--- config.mk ---
export PLATFORM = asap7
export DESIGN_NAME = float_multiplier_param
export DESIGN_NICKNAME = d
export VERILOG_FILES = /design/src/rtl/float_multiplier_param.sv
export SDC_FILE = /design/constraint.sdc
export NUM_CORES = 1
export LEC_CHECK = 0
export BUFFER_PORTS_ARGS = -buffer_cell BUFx2_ASAP7_75t_R
export CORE_MARGIN = 2
export CORE_UTILIZATION = 33
export CORNER = BC
export DETAILED_ROUTE_END_ITERATION = 6
export HOLD_SLACK_MARGIN = 10.0
export SYNTH_ARGS = -nofsm -noshare
export SYNTH_HDL_FRONTEND = slang
export SYNTH_SLANG_ARGS = --single-unit
--- constraint.sdc ---
# times in ps, capacitances in fF
create_clock -name clock -period 493 [get_ports clock]
set_input_delay 98.6 -clock clock [delete_from_list [all_inputs] [get_ports clock]]
set_output_delay 98.6 -clock clock [all_outputs]
set_load 5 [all_outputs]
--- src/rtl/float_multiplier_param.sv ---
// float_multiplier_param: parameterised IEEE-style multiplier, 5-state FSM.
// Round-to-nearest-even, subnormal inputs flushed to zero.
module float_multiplier_param #(
  parameter int EXP_W    = 8,
  parameter int MAN_W    = 7,
  parameter bit SATURATE = 1'b1
) (
  input  logic                 clock,
  input  logic                 reset,
  input  logic                 in_valid,
  output logic                 in_ready,
  input  logic [EXP_W+MAN_W:0] a,
  input  logic [EXP_W+MAN_W:0] b,
  output logic                 out_valid,
  input  logic                 out_ready,
  output logic [EXP_W+MAN_W:0] y,
  output logic [3:0]           flags
);
  localparam int W    = 1 + EXP_W + MAN_W;
  localparam int PW   = 2 * MAN_W + 2;
  localparam int EW   = EXP_W + 2;
  localparam int BIAS = (1 << (EXP_W - 1)) - 1;
  localparam int EMAX = (1 << EXP_W) - 1;

  typedef enum logic [2:0] {
    IDLE, MUL, NORM, ROUND, DONE
  } state_t;

  state_t          r_state;
  logic [W-1:0]    r_a;
  logic [W-1:0]    r_b;
  logic [W-1:0]    r_y;
  logic [W-1:0]    r_spec_y;
  logic [3:0]      r_spec_f;
  logic [3:0]      r_flags;
  logic            r_spec;
  logic            r_sign;
  logic            r_out_valid;
  logic [PW-1:0]   r_p;
  logic [EW-1:0]   r_e;

  logic [EXP_W-1:0] w_a_e;
  logic [EXP_W-1:0] w_b_e;
  logic [MAN_W-1:0] w_a_m;
  logic [MAN_W-1:0] w_b_m;
  logic             w_a_zero, w_b_zero;
  logic             w_a_inf, w_b_inf;
  logic             w_a_nan, w_b_nan;
  logic             w_sign;
  logic [PW-1:0]    w_prod;
  logic [EW-1:0]    w_exp_sum;
  logic             w_spec;
  logic [W-1:0]     w_spec_y;
  logic [3:0]       w_spec_f;

  assign w_a_e  = r_a[W-2 -: EXP_W];
  assign w_b_e  = r_b[W-2 -: EXP_W];
  assign w_a_m  = r_a[MAN_W-1:0];
  assign w_b_m  = r_b[MAN_W-1:0];
  assign w_sign = r_a[W-1] ^ r_b[W-1];

  assign w_a_zero = (w_a_e == '0);
  assign w_b_zero = (w_b_e == '0);
  assign w_a_inf  = (&w_a_e) && !(|w_a_m);
  assign w_b_inf  = (&w_b_e) && !(|w_b_m);
  assign w_a_nan  = (&w_a_e) && (|w_a_m);
  assign w_b_nan  = (&w_b_e) && (|w_b_m);

  assign w_prod = PW'({1'b1, w_a_m}) * PW'({1'b1, w_b_m});
  assign w_exp_sum = EW'(w_a_e) + EW'(w_b_e) - EW'(BIAS);

  // Special operands bypass the datapath; priority NaN > Inf > zero.
  always_comb begin
    w_spec   = 1'b0;
    w_spec_y = '0;
    w_spec_f = '0;
    if (w_a_nan || w_b_nan || (w_a_inf && w_b_zero)
        || (w_b_inf && w_a_zero)) begin
      w_spec   = 1'b1;
      w_spec_y = {1'b0, {EXP_W{1'b1}}, 1'b1, {(MAN_W-1){1'b0}}};
      w_spec_f = 4'b1000;
    end else if (w_a_inf || w_b_inf) begin
      w_spec   = 1'b1;
      w_spec_y = {w_sign, {EXP_W{1'b1}}, {MAN_W{1'b0}}};
    end else if (w_a_zero || w_b_zero) begin
      w_spec   = 1'b1;
      w_spec_y = {w_sign, {(W-1){1'b0}}};
    end
  end

  logic [MAN_W:0]   w_mant;
  logic             w_guard, w_sticky, w_up, w_carry;
  logic [MAN_W+1:0] w_rnd;
  logic [MAN_W-1:0] w_man_fin;
  logic [EW-1:0]    w_e_fin;
  logic             w_ovf, w_unf, w_inx;
  logic [W-1:0]     w_res_y;
  logic [3:0]       w_res_f;

  assign w_mant    = r_p[PW-1 -: MAN_W+1];
  assign w_guard   = r_p[MAN_W];
  assign w_sticky  = |r_p[MAN_W-1:0];
  assign w_up      = w_guard && (w_sticky || r_p[MAN_W+1]);
  assign w_rnd     = {1'b0, w_mant} + (MAN_W+2)'(w_up);
  assign w_carry   = w_rnd[MAN_W+1];
  assign w_man_fin = w_carry ? w_rnd[MAN_W:1] : w_rnd[MAN_W-1:0];
  assign w_e_fin   = r_e + EW'(w_carry);
  assign w_ovf     = !w_e_fin[EW-1] && (w_e_fin >= EW'(EMAX));
  assign w_unf     = w_e_fin[EW-1] || (w_e_fin == '0);
  assign w_inx     = w_guard || w_sticky;

  always_comb begin
    w_res_y = {r_sign, w_e_fin[EXP_W-1:0], w_man_fin};
    w_res_f = {3'b000, w_inx};
    if (r_spec) begin
      w_res_y = r_spec_y;
      w_res_f = r_spec_f;
    end else if (w_ovf) begin
      w_res_f = 4'b0101;
      if (SATURATE)
        w_res_y = {r_sign, {(EXP_W-1){1'b1}}, 1'b0, {MAN_W{1'b1}}};
      else
        w_res_y = {r_sign, {EXP_W{1'b1}}, {MAN_W{1'b0}}};
    end else if (w_unf) begin
      w_res_f = 4'b0011;
      w_res_y = {r_sign, {(W-1){1'b0}}};
    end
  end

  always_ff @(posedge clock or posedge reset) begin
    if (reset) begin
      r_state     <= IDLE;
      r_a         <= '0;
      r_b         <= '0;
      r_y         <= '0;
      r_flags     <= '0;
      r_spec      <= 1'b0;
      r_spec_y    <= '0;
      r_spec_f    <= '0;
      r_sign      <= 1'b0;
      r_out_valid <= 1'b0;
      r_p         <= '0;
      r_e         <= '0;
    end else begin
      unique case (r_state)
        IDLE: if (in_valid) begin
          r_a     <= a;
          r_b     <= b;
          r_state <= MUL;
        end
        MUL: begin
          r_sign   <= w_sign;
          r_p      <= w_prod;
          r_e      <= w_exp_sum;
          r_spec   <= w_spec;
          r_spec_y <= w_spec_y;
          r_spec_f <= w_spec_f;
          r_state  <= NORM;
        end
        NORM: begin
          if (r_p[PW-1]) r_e <= r_e + EW'(1);
          else           r_p <= {r_p[PW-2:0], 1'b0};
          r_state <= ROUND;
        end
        ROUND: begin
          r_y         <= w_res_y;
          r_flags     <= w_res_f;
          r_out_valid <= 1'b1;
          r_state     <= DONE;
        end
        DONE: if (out_ready) begin
          r_out_valid <= 1'b0;
          r_flags     <= '0;
          r_state     <= IDLE;
        end
        default: r_state <= IDLE;
      endcase
    end
  end

  assign in_ready  = (r_state == IDLE) && !reset;
  assign out_valid = r_out_valid;
  assign y         = r_y;
  assign flags     = r_flags;
endmodule

Word level (Yosys, flattened, before mapping)
Cells that the tools add are included.
- multipliers: 1
- order comparisons: 1
- equal/unequal tests: 8
- reduce and logical (&&, ||, !) cells: 37
- add/sub/neg operators: 5
- bitwise operators: 1
- muxes and demuxes: 25
- operators with widths (operator ; number):
    16-bit two-way mux ; 5
    16-bit case mux with 2 select lines ; 1
    15-bit two-way mux ; 2
    7-bit OR reduction ; 3
    10-bit case mux with 2 select lines ; 1
    8-bit zero test ; 2
    8-bit by 8-bit multiplier with 16-bit output ; 1
    8-bit AND reduction ; 2
    3-bit case mux with 5 select lines ; 1
    4-bit two-way mux ; 3
    10-bit by 1-bit adder with 10-bit output ; 1
    10-bit by 1-bit adder with 10-bit output, second input constant ; 1
    10-bit by 8-bit >= comparator with 1-bit output, second input constant ; 1
    10-bit zero test ; 1
    10-bit two-way mux ; 1
    2-bit AND reduction ; 5
    9-bit by 7-bit subtractor with 10-bit output, second input constant ; 1
    8-bit by 1-bit adder with 9-bit output ; 1
    8-bit by 8-bit adder with 9-bit output ; 1
    1-bit logical AND ; 9
    3-bit two-way mux ; 3
    1-bit logical OR ; 8
    2-bit inequality test, second input constant ; 4
    4-bit case mux with 2 select lines ; 1
    11 further kinds ; 19
- word-level logic and storage cells: 91
- output and inout bits: 22
- register bits after elaboration: 104
- input port bits: 36

Depth between registers and ports, before layout
Gate-level depths: netlist of run 1.
- word-level depth: 11
- gate-level depth with buffers: 21
- depth with buffers taken out: 20

Worst setup path before layout of run 1
OpenSTA, ideal clock, no wires.
- path kind: flip-flop to flip-flop
- start: register r_a[5]
- end: register r_p[15]
- stages on the path, launching flop included: 17
- path slack: -43.8 ps
- period minus slack after synthesis: 536.8 ps
- path buffers: 2
- arrival: 521.3 ps
- setup time: 15.5 ps
- required time: 477.5 ps
- path through: DFFASRHQNx1 BUFx2 BUFx2 NOR2x1 FAx1 INVx1 FAx1 FAx1 FAx1 MAJx2 OA221x2 AO221x1 OA211x2 OA31x2 MAJx2 OA21x2 OAI22x1
- word-level cells in the longest chain between the ends: 2
- RTL lines (item ; RTL line ; text):
    start, declared ; 30 ; logic [W-1:0] r_a;
    start signal, assigned ; 133 ; r_a <= '0;
    start signal, assigned ; 147 ; r_a <= a;
    8-bit by 8-bit multiplier with 16-bit output ; 69 ; assign w_prod = PW'({1'b1, w_a_m}) * PW'({1'b1, w_b_m});
    16-bit case mux with 2 select lines ; 145 ; unique case (r_state)
    end signal, assigned ; 153 ; r_p <= w_prod;
    end signal, assigned ; 162 ; else r_p <= {r_p[PW-2:0], 1'b0};
    end, declared ; 39 ; logic [PW-1:0] r_p;
Every way passes these cells.
A chain may end at the register's enable or synchronous reset.

Worst setup path in the final report of run 1
- start: register r_a[3]
- end: register r_p[15]
Same word-level chain as after synthesis.

==> impl_results.md, run 1 <==
- Run status: complete, but fails checks
- Violations in the final reports: negative setup slack
- Final routed wire length divided by cell count: 1.96 microns
- Post-Route WL: 2120 microns
- Overall die area: 476 sq um
- Area delta synth->final: 15.9%
- Number of hold-repair buffers added at the cts stage: 0
- Quantity of I/O buffers inserted on ports: 57
- Count of cells along the worst hold path: 1
- GR Overflow Total: 0
- Cell Area, Synth: 105 sq um
- Layout Nets: 1,024
- Crit start category: flop
- Total number of placement rows: 65
- RD Place Congestion: 0.563
- Proportion of synthesized chip area in sequential cells: 31.5%
- Ys async rst share: 100%
- Headroom to the max-slew limit: approximately a fifth
- Final worst-path cycle share: 101%
- Skew final: 4.38 ps
- Top post-synthesis cells by area: DFFASRHQNx1_ASAP7_75t_R 31%, FAx1_ASAP7_75t_R 7.8%, XNOR2x2_ASAP7_75t_R 5.5%
- Final total negative setup slack: -3.64 ps
- First-pass GRT wire length: 3380 microns
- Cell-by-cell listing of the critical path: BUFx3, BUFx3, NOR2x1, FAx1, BUFx3, XOR2x2, FAx1, INVx1, FAx1, INVx1, FAx1, MAJx2, OA221x2, AO221x1, OA211x2, OA31x2, MAJx2, OA21x2, OAI22x1
- Total clock buffers created by CTS: 9
- Final number of max-transition violations: 0
- Count of antenna-violating nets left after detailed routing: 0
- Number of primary I/O pins: 58
- Hold WC Path Type: reg2reg
- Clock Latency Late Sink: 50 ps
- #FFs+latches synth: 87
- Setup violators final: 1
- Number of iterations in the first detailed-routing pass: 4
- Cell at the root of the clock tree: BUFx4_ASAP7_75t_R
- Capture endpoint of the worst hold path: flags[3]
- Vertical die dimension: 21.8 microns
- Final critical-path required period: 497 ps
- Share of final-layout standard cells stronger than drive strength 1: a little under two fifths
- Number of instances in the synthesized netlist: 774
- Synthesized area divided by synthesized cell count: 0.135 sq um
- Initial core utilization: about a third
- Hold Vio Cnt, Final: 0
- Top library cells by usage in the layout, fill and taps aside: 90 x INVx1_ASAP7_75t_R, 87 x DFFASRHQNx1_ASAP7_75t_R, 87 x TIEHIx1_ASAP7_75t_R, 60 x BUFx3_ASAP7_75t_R, 58 x BUFx2_ASAP7_75t_R
- Vias per std cell: 6.71
- Max H-tree Level: 3
- Max stage delay on crit path: 47 ps
- Crit end category: flop
- Flop2flop setup slack: -4 ps
- Highest Clock Rate: 2.01 GHz
- Library cells used by synthesis: 44
- Worst EP arrival: 533 ps
- Reg2Reg Depth: 19
- Setup Crit Path Kind: reg2reg
- # diodes: 0
- Pin count of the biggest net entering global routing: 68
- Clock sink total: 87
- Yosys top cell by area: DFFASRHQNx1_ASAP7_75t_R
- Longest Clk Path Bufs: 2
- Commonest non-fill, non-tap cell in the layout: INVx1_ASAP7_75t_R
- Transition time at the pin with the least slew margin: 255 ps
- Total Routing Usage GR: between 5 and 6%
- Hold Startpoint: flags[3]
- Source of the worst register-to-register timing path: r_a[3]
- Clock tree from TritonCTS: built
- Horizontal die dimension: around 22 microns
- Unrepaired setup endpoints after global routing: yes
- Iter 0 DRT Violations: 279
- Detail Placement HPWL: ~1700 microns
- Warnings, synthesis: 1
- Clock transition at path regs: approximately 21 ps
- Core Box Area: 312 sq um
- Vias in the first global route: 6,415
- Share of Yosys cell area claimed by the top area cell type: 31.5%
- Vias after detailed routing: 7,271
- DRC violation count after routing: 0
- Worst slack, placed: -26.7 ps
- Cell with the largest stage delay on the worst path: FAx1_ASAP7_75t_R
- Data required time of the worst path: 529 ps
- Most used cell, CP: FAx1_ASAP7_75t_R
- Top fanout value on the critical path: 5
- R2r endpoint: r_p[15]
- Smallest setup slack after layout: -3.64 ps
- Max-cap violations: 0
- Dominant register cell in the synthesized netlist: DFFASRHQNx1_ASAP7_75t_R
- Final core utilization: roughly 39%
routing by layer:
metal	vias to the layer above	wire length (microns)	GRT usage (%)
M7	-	0	0
M6	0	0	0
M5	0	29	0.941
M4	25	195	1.92
M3	329	962	9.63
M2	4138	932	13.6
M1	2779	-	-
per-stage QoR:
step	instances	hold WS (ps)	area, sq um
2_1_floorplan	860	36.9	109
3_3_place_gp	1035	38.4	116
3_5_place_dp	1035	38.7	116
4_1_cts	1069	38.7	120
5_1_grt	1083	39.4	121
6_report	1083	38.2	121
repair_timing:
item	in CTS	in global routing
setup endpoints to repair	4	5
pin swaps	7	26
setup buffers	18	14
resized for setup	0	12
cell usage after synthesis, types with 7 or more instances:
master / count
XNOR2x2_ASAP7_75t_R: 36
AND2x2_ASAP7_75t_R: 17
DFFASRHQNx1_ASAP7_75t_R: 87
AOI21x1_ASAP7_75t_R: 11
OA22x2_ASAP7_75t_R: 8
OA21x2_ASAP7_75t_R: 56
OR2x2_ASAP7_75t_R: 27
BUFx2_ASAP7_75t_R: 44
NAND2x1_ASAP7_75t_R: 51
OR4x1_ASAP7_75t_R: 12
FAx1_ASAP7_75t_R: 40
INVx1_ASAP7_75t_R: 92
OAI21x1_ASAP7_75t_R: 18
AO21x1_ASAP7_75t_R: 44
NOR2x1_ASAP7_75t_R: 63
MAJx2_ASAP7_75t_R: 11
XOR2x2_ASAP7_75t_R: 20
OA211x2_ASAP7_75t_R: 13
AND4x1_ASAP7_75t_R: 16
AO32x1_ASAP7_75t_R: 7
OR3x1_ASAP7_75t_R: 25
AOI22x1_ASAP7_75t_R: 11
AND3x1_ASAP7_75t_R: 15
logic make-up (layout without fill, tap and decap cells):
logic type / after synthesis / count (layout) / share of synthesized area (%)
compound gates: 196 / 196 / 21.8
xor+xnor: 58 / 58 / 8.90
fa+ha+maj: 51 / 51 / 9.17
buf+inv: 141 / 234 / 7.54
flops: 87 / 87 / 31.5
other cells: 1 / 87 / 0.0417
simple gates: 240 / 240 / 21.1
area by class of cell:
cell class	count	area, sq um
repair buffers	126	10.7
inverters	92	4.05
tie cells	87	3.81
flip-flops and latches	87	33.0
fillers	1574	190
multi-input cells	545	64.2
clock buffers	11	1.22
well taps	130	3.79
clock inverters	5	0.685
worst max-delay path by stage:
stage            from       to  slack [ps]  depth (start not counted)
5_1_grt        r_a[3]  r_p[15]         -18                         19
2_1_floorplan  r_b[5]  r_p[15]         -27                         14
3_5_place_dp   r_a[2]  r_p[15]         -27                         14
6_report       r_a[3]  r_p[15]          -4                         19
4_1_cts        r_a[2]  r_p[15]         -12                         15
3_3_place_gp   r_b[4]  r_p[15]         -19                         14
worst max-delay path, delay by kind of cell (launching register included):
family	cells	cell delay [ps]
buf+inv	5	82
flops	1	45
simple gates	1	11
xor+xnor	1	26
fa+ha+maj	6	188
compound gates	6	128
sequential cells by signal, summed over array words and instances, names as in the netlist:
signal / count
r_state: 3
r_p: 16
r_a: 16
r_spec_y: 3
r_e: 10
r_sign: 1
r_spec: 1
out_valid: 1
r_b: 16
y: 16
flags: 4
Power of run 1 is not shown: default switching activity piles up to over one toggle a cycle in this logic, so the estimate is an artifact.
==> inputs of run 2 (changes only) <==
==> constraint.sdc (replaced) <==
# times in ps, capacitances in fF
create_clock -name clock -period 490 [get_ports clock]
set_input_delay 98 -clock clock [delete_from_list [all_inputs] [get_ports clock]]
set_output_delay 98 -clock clock [all_outputs]
set_load 5 [all_outputs]
==> run 2 against run 1 <==
Highest routed layer unchanged. First-iteration DRC count shrank 33%. Critical path type unchanged. Count of clock-buffer cells in the layout is 2 higher. Wire length fell by 2.1%. Design area rose by 0.11%. The run now ends clean. Core utilization about the same. Register-to-register slack better by 8 ps. Setup slack better by 8.1 ps. Largest cell class unchanged. Sequential share of layout area is essentially flat. Global-route usage down 0.078 points. Sequential cell count is the same. Critical path depth increased by 2. Fmax up 2.3%.
==> impl_results.md, run 2 (synthesis results as in run 1) <==
- Horizontal die dimension: 21.8 microns (unchanged)
- RD Place Congestion: 0.573 (was 0.563)
- Routing usage on M3: 9.38% (was 9.63%)
- Number of iterations in the first detailed-routing pass: 3 (was 4)
- Smallest setup slack after layout: 4.50 ps (was -3.64 ps)
- Final worst-path cycle share: 99.1% (was 101%)
- Area delta synth->final: 16.0% (was 15.9%)
- Detail Placement HPWL: 1650 microns (about the same)
- Clock sink total: 87 (unchanged)
- Total Routing Usage GR: 5.26% (was 5.34%)
- # diodes: 0 (unchanged)
- Transition time at the pin with the least slew margin: 233 ps (was 255 ps)
- Total number of placement rows: 65 (unchanged)
- Total clock buffers created by CTS: 9 (unchanged)
- Max H-tree Level: 3 (unchanged)
- Final critical-path required period: 486 ps (was 497 ps)
- Vertical die dimension: 21.8 microns (unchanged)
- DRC violation count after routing: 0 (unchanged)
- Initial core utilization: 33.6% (unchanged)
- Grt peak-use layer: M2 (unchanged)
- Cell area after placement: 117 sq um (was 116 sq um)
- Crit start category: flop (unchanged)
- Quantity of I/O buffers inserted on ports: 57 (unchanged)
- Data required time of the worst path: 526 ps (was 529 ps)
- Final number of max-transition violations: 0 (unchanged)
- Overall die area: 476 sq um (unchanged)
- Headroom to the max-slew limit: 27.3% (was 20.3%)
- Top fanout value on the critical path: 6 (was 5)
- Final total negative setup slack: 0 ps (was -3.64 ps)
- Share of final-layout standard cells stronger than drive strength 1: 37.2% (was 37.3%)
- Clock Latency Late Sink: 50 ps (about the same)
- Worst slack, placed: -11.5 ps (was -26.7 ps)
- Final core utilization: 39.0% (was 38.9%)
- Vias after detailed routing: 7,271 (unchanged)
- Number of primary I/O pins: 58 (unchanged)
- Commonest non-fill, non-tap cell in the layout: INVx1_ASAP7_75t_R (unchanged)
- Post-Route WL: 2080 microns (was 2120 microns)
- Cell at the root of the clock tree: BUFx4_ASAP7_75t_R (unchanged)
- Highest Clock Rate: 2.06 GHz (was 2.01 GHz)
- Fraction of M2 tracks used by global routing: 13.3% (was 13.6%)
- Hold Vio Cnt, Final: 0 (unchanged)
- Layout Nets: 1,028 (was 1,024)
- Core Box Area: 312 sq um (unchanged)
- Summed area of non-filler cells in the final layout: 122 sq um (was 121 sq um)
- Worst EP arrival: 521 ps (was 533 ps)
- Vias in the first global route: 6,361 (was 6,415)
- Longest Clk Path Bufs: 2 (unchanged)
- Final routed wire length divided by cell count: 1.91 microns (was 1.96 microns)
- Hold WC Path Type: reg2reg (unchanged)
- First-pass GRT wire length: 3330 microns (was 3380 microns)
- GR Overflow Total: 0 (unchanged)
- Clock transition at path regs: 21 ps (about the same)
- Max-cap violations: 0 (unchanged)
- Setup Crit Path Kind: reg2reg (unchanged)
- Iter 0 DRT Violations: 188 (was 279)
- Vias per std cell: 6.69 (was 6.71)
- Pin count of the biggest net entering global routing: 69 (was 68)
- Skew final: 3.83 ps (was 4.38 ps)
- Flop2flop setup slack: 4 ps (was -4 ps)
- Setup violators final: 0 (was 1)
- GRT M4 Usage: 1.94% (was 1.92%)
- Number of hold-repair buffers added at the cts stage: 0 (unchanged)
- Crit end category: flop (unchanged)
- Unrepaired setup endpoints after global routing: yes (unchanged)
- Clock tree from TritonCTS: built (unchanged)
- Run status: completed (was complete, but fails checks)
- Top library cells by usage in the layout, fill and taps aside: 91 x INVx1_ASAP7_75t_R, 87 x DFFASRHQNx1_ASAP7_75t_R, 87 x TIEHIx1_ASAP7_75t_R, 65 x BUFx3_ASAP7_75t_R, 59 x NOR2x1_ASAP7_75t_R (was 90 x INVx1_ASAP7_75t_R, 87 x DFFASRHQNx1_ASAP7_75t_R, 87 x TIEHIx1_ASAP7_75t_R, 60 x BUFx3_ASAP7_75t_R, 58 x BUFx2_ASAP7_75t_R)
- Count of antenna-violating nets left after detailed routing: 0 (unchanged)
## run 2: cell types whose count changed in the layout (fill, tap and decap cells not counted)
cell                      delta
INVx2_ASAP7_75t_R            -1
NOR2x1_ASAP7_75t_R           +2
BUFx3_ASAP7_75t_R            +5
BUFx8_ASAP7_75t_R            +2
NOR2x2_ASAP7_75t_R           -2
INVx1_ASAP7_75t_R            +1
CKINVDCx5p33_ASAP7_75t_R     -1
BUFx4f_ASAP7_75t_R           -1
INVx4_ASAP7_75t_R            -1
## run 2: through the flow
| stage | cells | hold WS [ps] |
|---|---|---|
| floorplan | 860 | 36.9 |
| global placement | 1043 | 38.5 |
| detailed placement | 1043 | 38.7 |
| CTS | 1066 | 38.8 |
| global route | 1087 | 39.8 |
| finish | 1087 | 38.3 |
## run 2: cell type report
cell class,count,area [sq um]
Clock buffer,13,1.57
Clock inverter,3,0.277
Fill cell,1585,190
Inverter,92,4.04
Multi-Input combinational cell,545,64.1
Sequential cell,87,33.0
Tap cell,130,3.79
Tie cell,87,3.81
Timing Repair Buffer,130,11.0
## run 2: critical path, cell delays in order, from the launching register on
cell and delay (ps):
DFFASRHQNx1_ASAP7_75t_R 44, BUFx6f_ASAP7_75t_R 17, BUFx6f_ASAP7_75t_R 14, NOR2x1_ASAP7_75t_R 12
XOR2x2_ASAP7_75t_R 27, XNOR2x2_ASAP7_75t_R 25, BUFx3_ASAP7_75t_R 13, XNOR2x2_ASAP7_75t_R 22
XOR2x2_ASAP7_75t_R 21, FAx1_ASAP7_75t_R 36, INVx1_ASAP7_75t_R 15, FAx1_ASAP7_75t_R 20
INVx1_ASAP7_75t_R 15, FAx1_ASAP7_75t_R 18, MAJx2_ASAP7_75t_R 26, OA221x2_ASAP7_75t_R 23
AO221x1_ASAP7_75t_R 28, OA211x2_ASAP7_75t_R 29, OA31x2_ASAP7_75t_R 20, MAJx2_ASAP7_75t_R 20
OA21x2_ASAP7_75t_R 17, OAI22x1_ASAP7_75t_R 10
## run 2: timing repair
action	in CTS	in global routing
setup buffers	7	21
pin swaps	8	18
gates resized for setup	0	6
endpoints found under the setup margin	3	4
## run 2: worst paths after layout
path                          start  endpoint  cells after the start
max reg2reg                  r_a[2]   r_p[15]                     21
max in group asynchronous     reset  flags[2]                      3
min reg2reg                flags[3]  flags[3]                      1
max                          r_a[2]   r_p[15]                     21
min in group asynchronous     reset    r_a[6]                      2
min                        flags[3]  flags[3]                      1
## run 2: per-layer routing
metal / wire [microns] / part of all wire [%]
M4: 182 / 8.8
M7: 0 / 0
M3: 943 / 45
M5: 36 / 1.7
M2: 913 / 44
M6: 0 / 0
Power of run 2 is left out for the same reason.
==> inputs of run 3 (changes only) <==
--- a/config.mk
+++ b/config.mk
@@ -9,6 +9,7 @@
 export CORE_MARGIN = 2
 export CORE_UTILIZATION = 33
 export CORNER = BC
+export CTS_BUF_LIST = BUFx4_ASAP7_75t_R
 export DETAILED_ROUTE_END_ITERATION = 6
 export HOLD_SLACK_MARGIN = 10.0
 export SYNTH_ARGS = -nofsm -noshare
==> run 3 against run 2 <==
Count of clock-buffer cells in the layout is 3 lower. First-iteration DRC count is 15% lower. Wire length is 0.24% higher. Core utilization is 0.12 points lower. Sequential cell count stayed put. Sequential share of layout area is 0.085 points higher. Clock skew is 0.26 ps higher. Non-clock buffer count stayed put. Cell count stayed put. Critical path type unchanged. Critical endpoint unchanged.
==> impl_results.md, run 3 (synthesis results as in run 1) <==
- Horizontal die dimension: 21.8 microns (unchanged)
- Cell at the root of the clock tree: BUFx4_ASAP7_75t_R (unchanged)
- R2r endpoint: r_p[15] (unchanged)
- Cell total after placement: 1,043 (unchanged)
- Area delta synth->final: 15.7% (was 16.0%)
- Number of hold-repair buffers added at the cts stage: 0 (unchanged)
- Count of fill cells added during filler insertion: 1,587 (was 1,585)
- Multi-input logic area: 64.1 sq um (unchanged)
- # diodes: 0 (unchanged)
- Iter 0 DRT Violations: 160 (was 188)
- Number of iterations in the first detailed-routing pass: 3 (unchanged)
- DRC violation count after routing: 0 (unchanged)
- Clock tree from TritonCTS: built (unchanged)
- Quantity of I/O buffers inserted on ports: 57 (unchanged)
- Top fanout value on the critical path: 6 (unchanged)
- Final critical-path required period: 486 ps (about the same)
- Highest Clock Rate: 2.06 GHz (about the same)
- Total number of placement rows: 65 (unchanged)
- Max H-tree Level: 3 (unchanged)
- Detail Placement HPWL: 1650 microns (unchanged)
- Unrepaired setup endpoints after global routing: yes (unchanged)
- Worst EP arrival: 522 ps (was 521 ps)
- Total clock buffers created by CTS: 9 (unchanged)
- Longest Clk Path Bufs: 2 (unchanged)
- Pin count of the biggest net entering global routing: 69 (unchanged)
- RD Place Congestion: 0.573 (unchanged)
- Final number of max-transition violations: 0 (unchanged)
- Total Routing Usage GR: 5.25% (was 5.26%)
- First-pass GRT wire length: 3330 microns (about the same)
- Overall die area: 476 sq um (unchanged)
- Clock sink total: 87 (unchanged)
- Final worst-path cycle share: 99.2% (was 99.1%)
- Launching element of the worst setup path: r_a[2] (unchanged)
- Reg2Reg Depth: 21 (unchanged)
- Core Box Area: 312 sq um (unchanged)
- Hold WC Path Type: reg2reg (unchanged)
- Capture point of the critical path: r_p[15] (unchanged)
- Setup Crit Path Kind: reg2reg (unchanged)
- Hold Vio Cnt, Final: 0 (unchanged)
- Initial core utilization: 33.6% (unchanged)
- Vertical die dimension: 21.8 microns (unchanged)
- Final cell count without fillers: 1,087 (unchanged)
- Clock Latency Late Sink: 50 ps (about the same)
- Count of antenna-violating nets left after detailed routing: 0 (unchanged)
- Vias after detailed routing: 7,298 (was 7,271)
- Transition time at the pin with the least slew margin: 198 ps (was 233 ps)
- Setup violators final: 0 (unchanged)
- Flop2flop setup slack: 4 ps (about the same)
- Run status: completed (unchanged)
- Final routed wire length divided by cell count: 1.91 microns (about the same)
- Share of final-layout standard cells stronger than drive strength 1: 37.2% (unchanged)
- Layout Nets: 1,028 (unchanged)
- FF+latch area: 33.0 sq um (unchanged)
- Commonest non-fill, non-tap cell in the layout: INVx1_ASAP7_75t_R (unchanged)
- Clock transition at path regs: 21 ps (about the same)
- Data required time of the worst path: 526 ps (about the same)
- Crit start category: flop (unchanged)
- GR Overflow Total: 0 (unchanged)
- Post-Route WL: 2080 microns (about the same)
- Crit end category: flop (unchanged)
- Source of the worst register-to-register timing path: r_a[2] (unchanged)
- Top library cells by usage in the layout, fill and taps aside: 91 x INVx1_ASAP7_75t_R, 87 x DFFASRHQNx1_ASAP7_75t_R, 87 x TIEHIx1_ASAP7_75t_R, 65 x BUFx3_ASAP7_75t_R, 59 x NOR2x1_ASAP7_75t_R (unchanged)
- Vias per std cell: 6.71 (was 6.69)
- Skew final: 4.09 ps (was 3.83 ps)
- Number of primary I/O pins: 58 (unchanged)
- Vias in the first global route: 6,354 (was 6,361)
- Headroom to the max-slew limit: 38.0% (was 27.3%)
- Max-cap violations: 0 (unchanged)
## run 3: area by class of cell
type / count / area share, %
Clock inverter: 6 / 0.373
Multi-Input combinational cell: 545 / 52.9
Sequential cell: 87 / 27.2
Clock buffer: 10 / 0.842
Timing Repair Buffer: 130 / 9.08
Tap cell: 130 / 3.13
Tie cell: 87 / 3.14
Inverter: 92 / 3.33
## run 3: worst max-delay path, cell delays in order, from the launching register on
cell	delay, ps
DFFASRHQNx1_ASAP7_75t_R	44
BUFx6f_ASAP7_75t_R	17
BUFx6f_ASAP7_75t_R	14
NOR2x1_ASAP7_75t_R	12
XOR2x2_ASAP7_75t_R	27
XNOR2x2_ASAP7_75t_R	25
BUFx3_ASAP7_75t_R	13
XNOR2x2_ASAP7_75t_R	22
XOR2x2_ASAP7_75t_R	21
FAx1_ASAP7_75t_R	36
INVx1_ASAP7_75t_R	15
FAx1_ASAP7_75t_R	20
INVx1_ASAP7_75t_R	15
FAx1_ASAP7_75t_R	18
MAJx2_ASAP7_75t_R	26
OA221x2_ASAP7_75t_R	23
AO221x1_ASAP7_75t_R	28
OA211x2_ASAP7_75t_R	29
OA31x2_ASAP7_75t_R	20
MAJx2_ASAP7_75t_R	20
OA21x2_ASAP7_75t_R	17
OAI22x1_ASAP7_75t_R	10
## run 3: per-stage QoR
stage | cell area [sq um] | util, % | hold slack (ps) | worst slack, ps | TNS [ps]
2_1_floorplan | 109 | - | 36.9 | -30.1 | -64.8
3_3_place_gp | 117 | 37.5 | 38.5 | -7.31 | -13.6
3_5_place_dp | 117 | 37.5 | 38.7 | -11.5 | -24.1
4_1_cts | 119 | 38.2 | 38.8 | 0.334 | 0
5_1_grt | 121 | 38.9 | 39.8 | -10.7 | -22.4
6_report | 121 | 38.9 | 38.3 | 4.04 | 0
## run 3: worst min path at each step
stage / start / to / slack, ps / cells past startpoint
global placement: flags[1] / flags[1] / 39 / 1
CTS: y[14] / y[14] / 39 / 1
global route: y[10] / y[10] / 40 / 1
detailed placement: y[14] / y[14] / 39 / 1
floorplan: flags[1] / flags[1] / 37 / 1
finish: flags[3] / flags[3] / 38 / 1
## run 3: layer usage
layer	track usage (%)	routed length, microns	vias to the layer above
M7	0	0	-
M6	0	0	0
M5	1.03	35	0
M4	1.98	194	27
M3	9.36	943	330
M2	13.4	906	4153
M1	-	-	2788
## run 3: repair_timing
item	in CTS	in global routing
gates resized for setup	0	6
pin swaps	8	18
setup endpoints to repair	3	4
setup buffers	7	21
Power of run 3 is left out for the same reason.
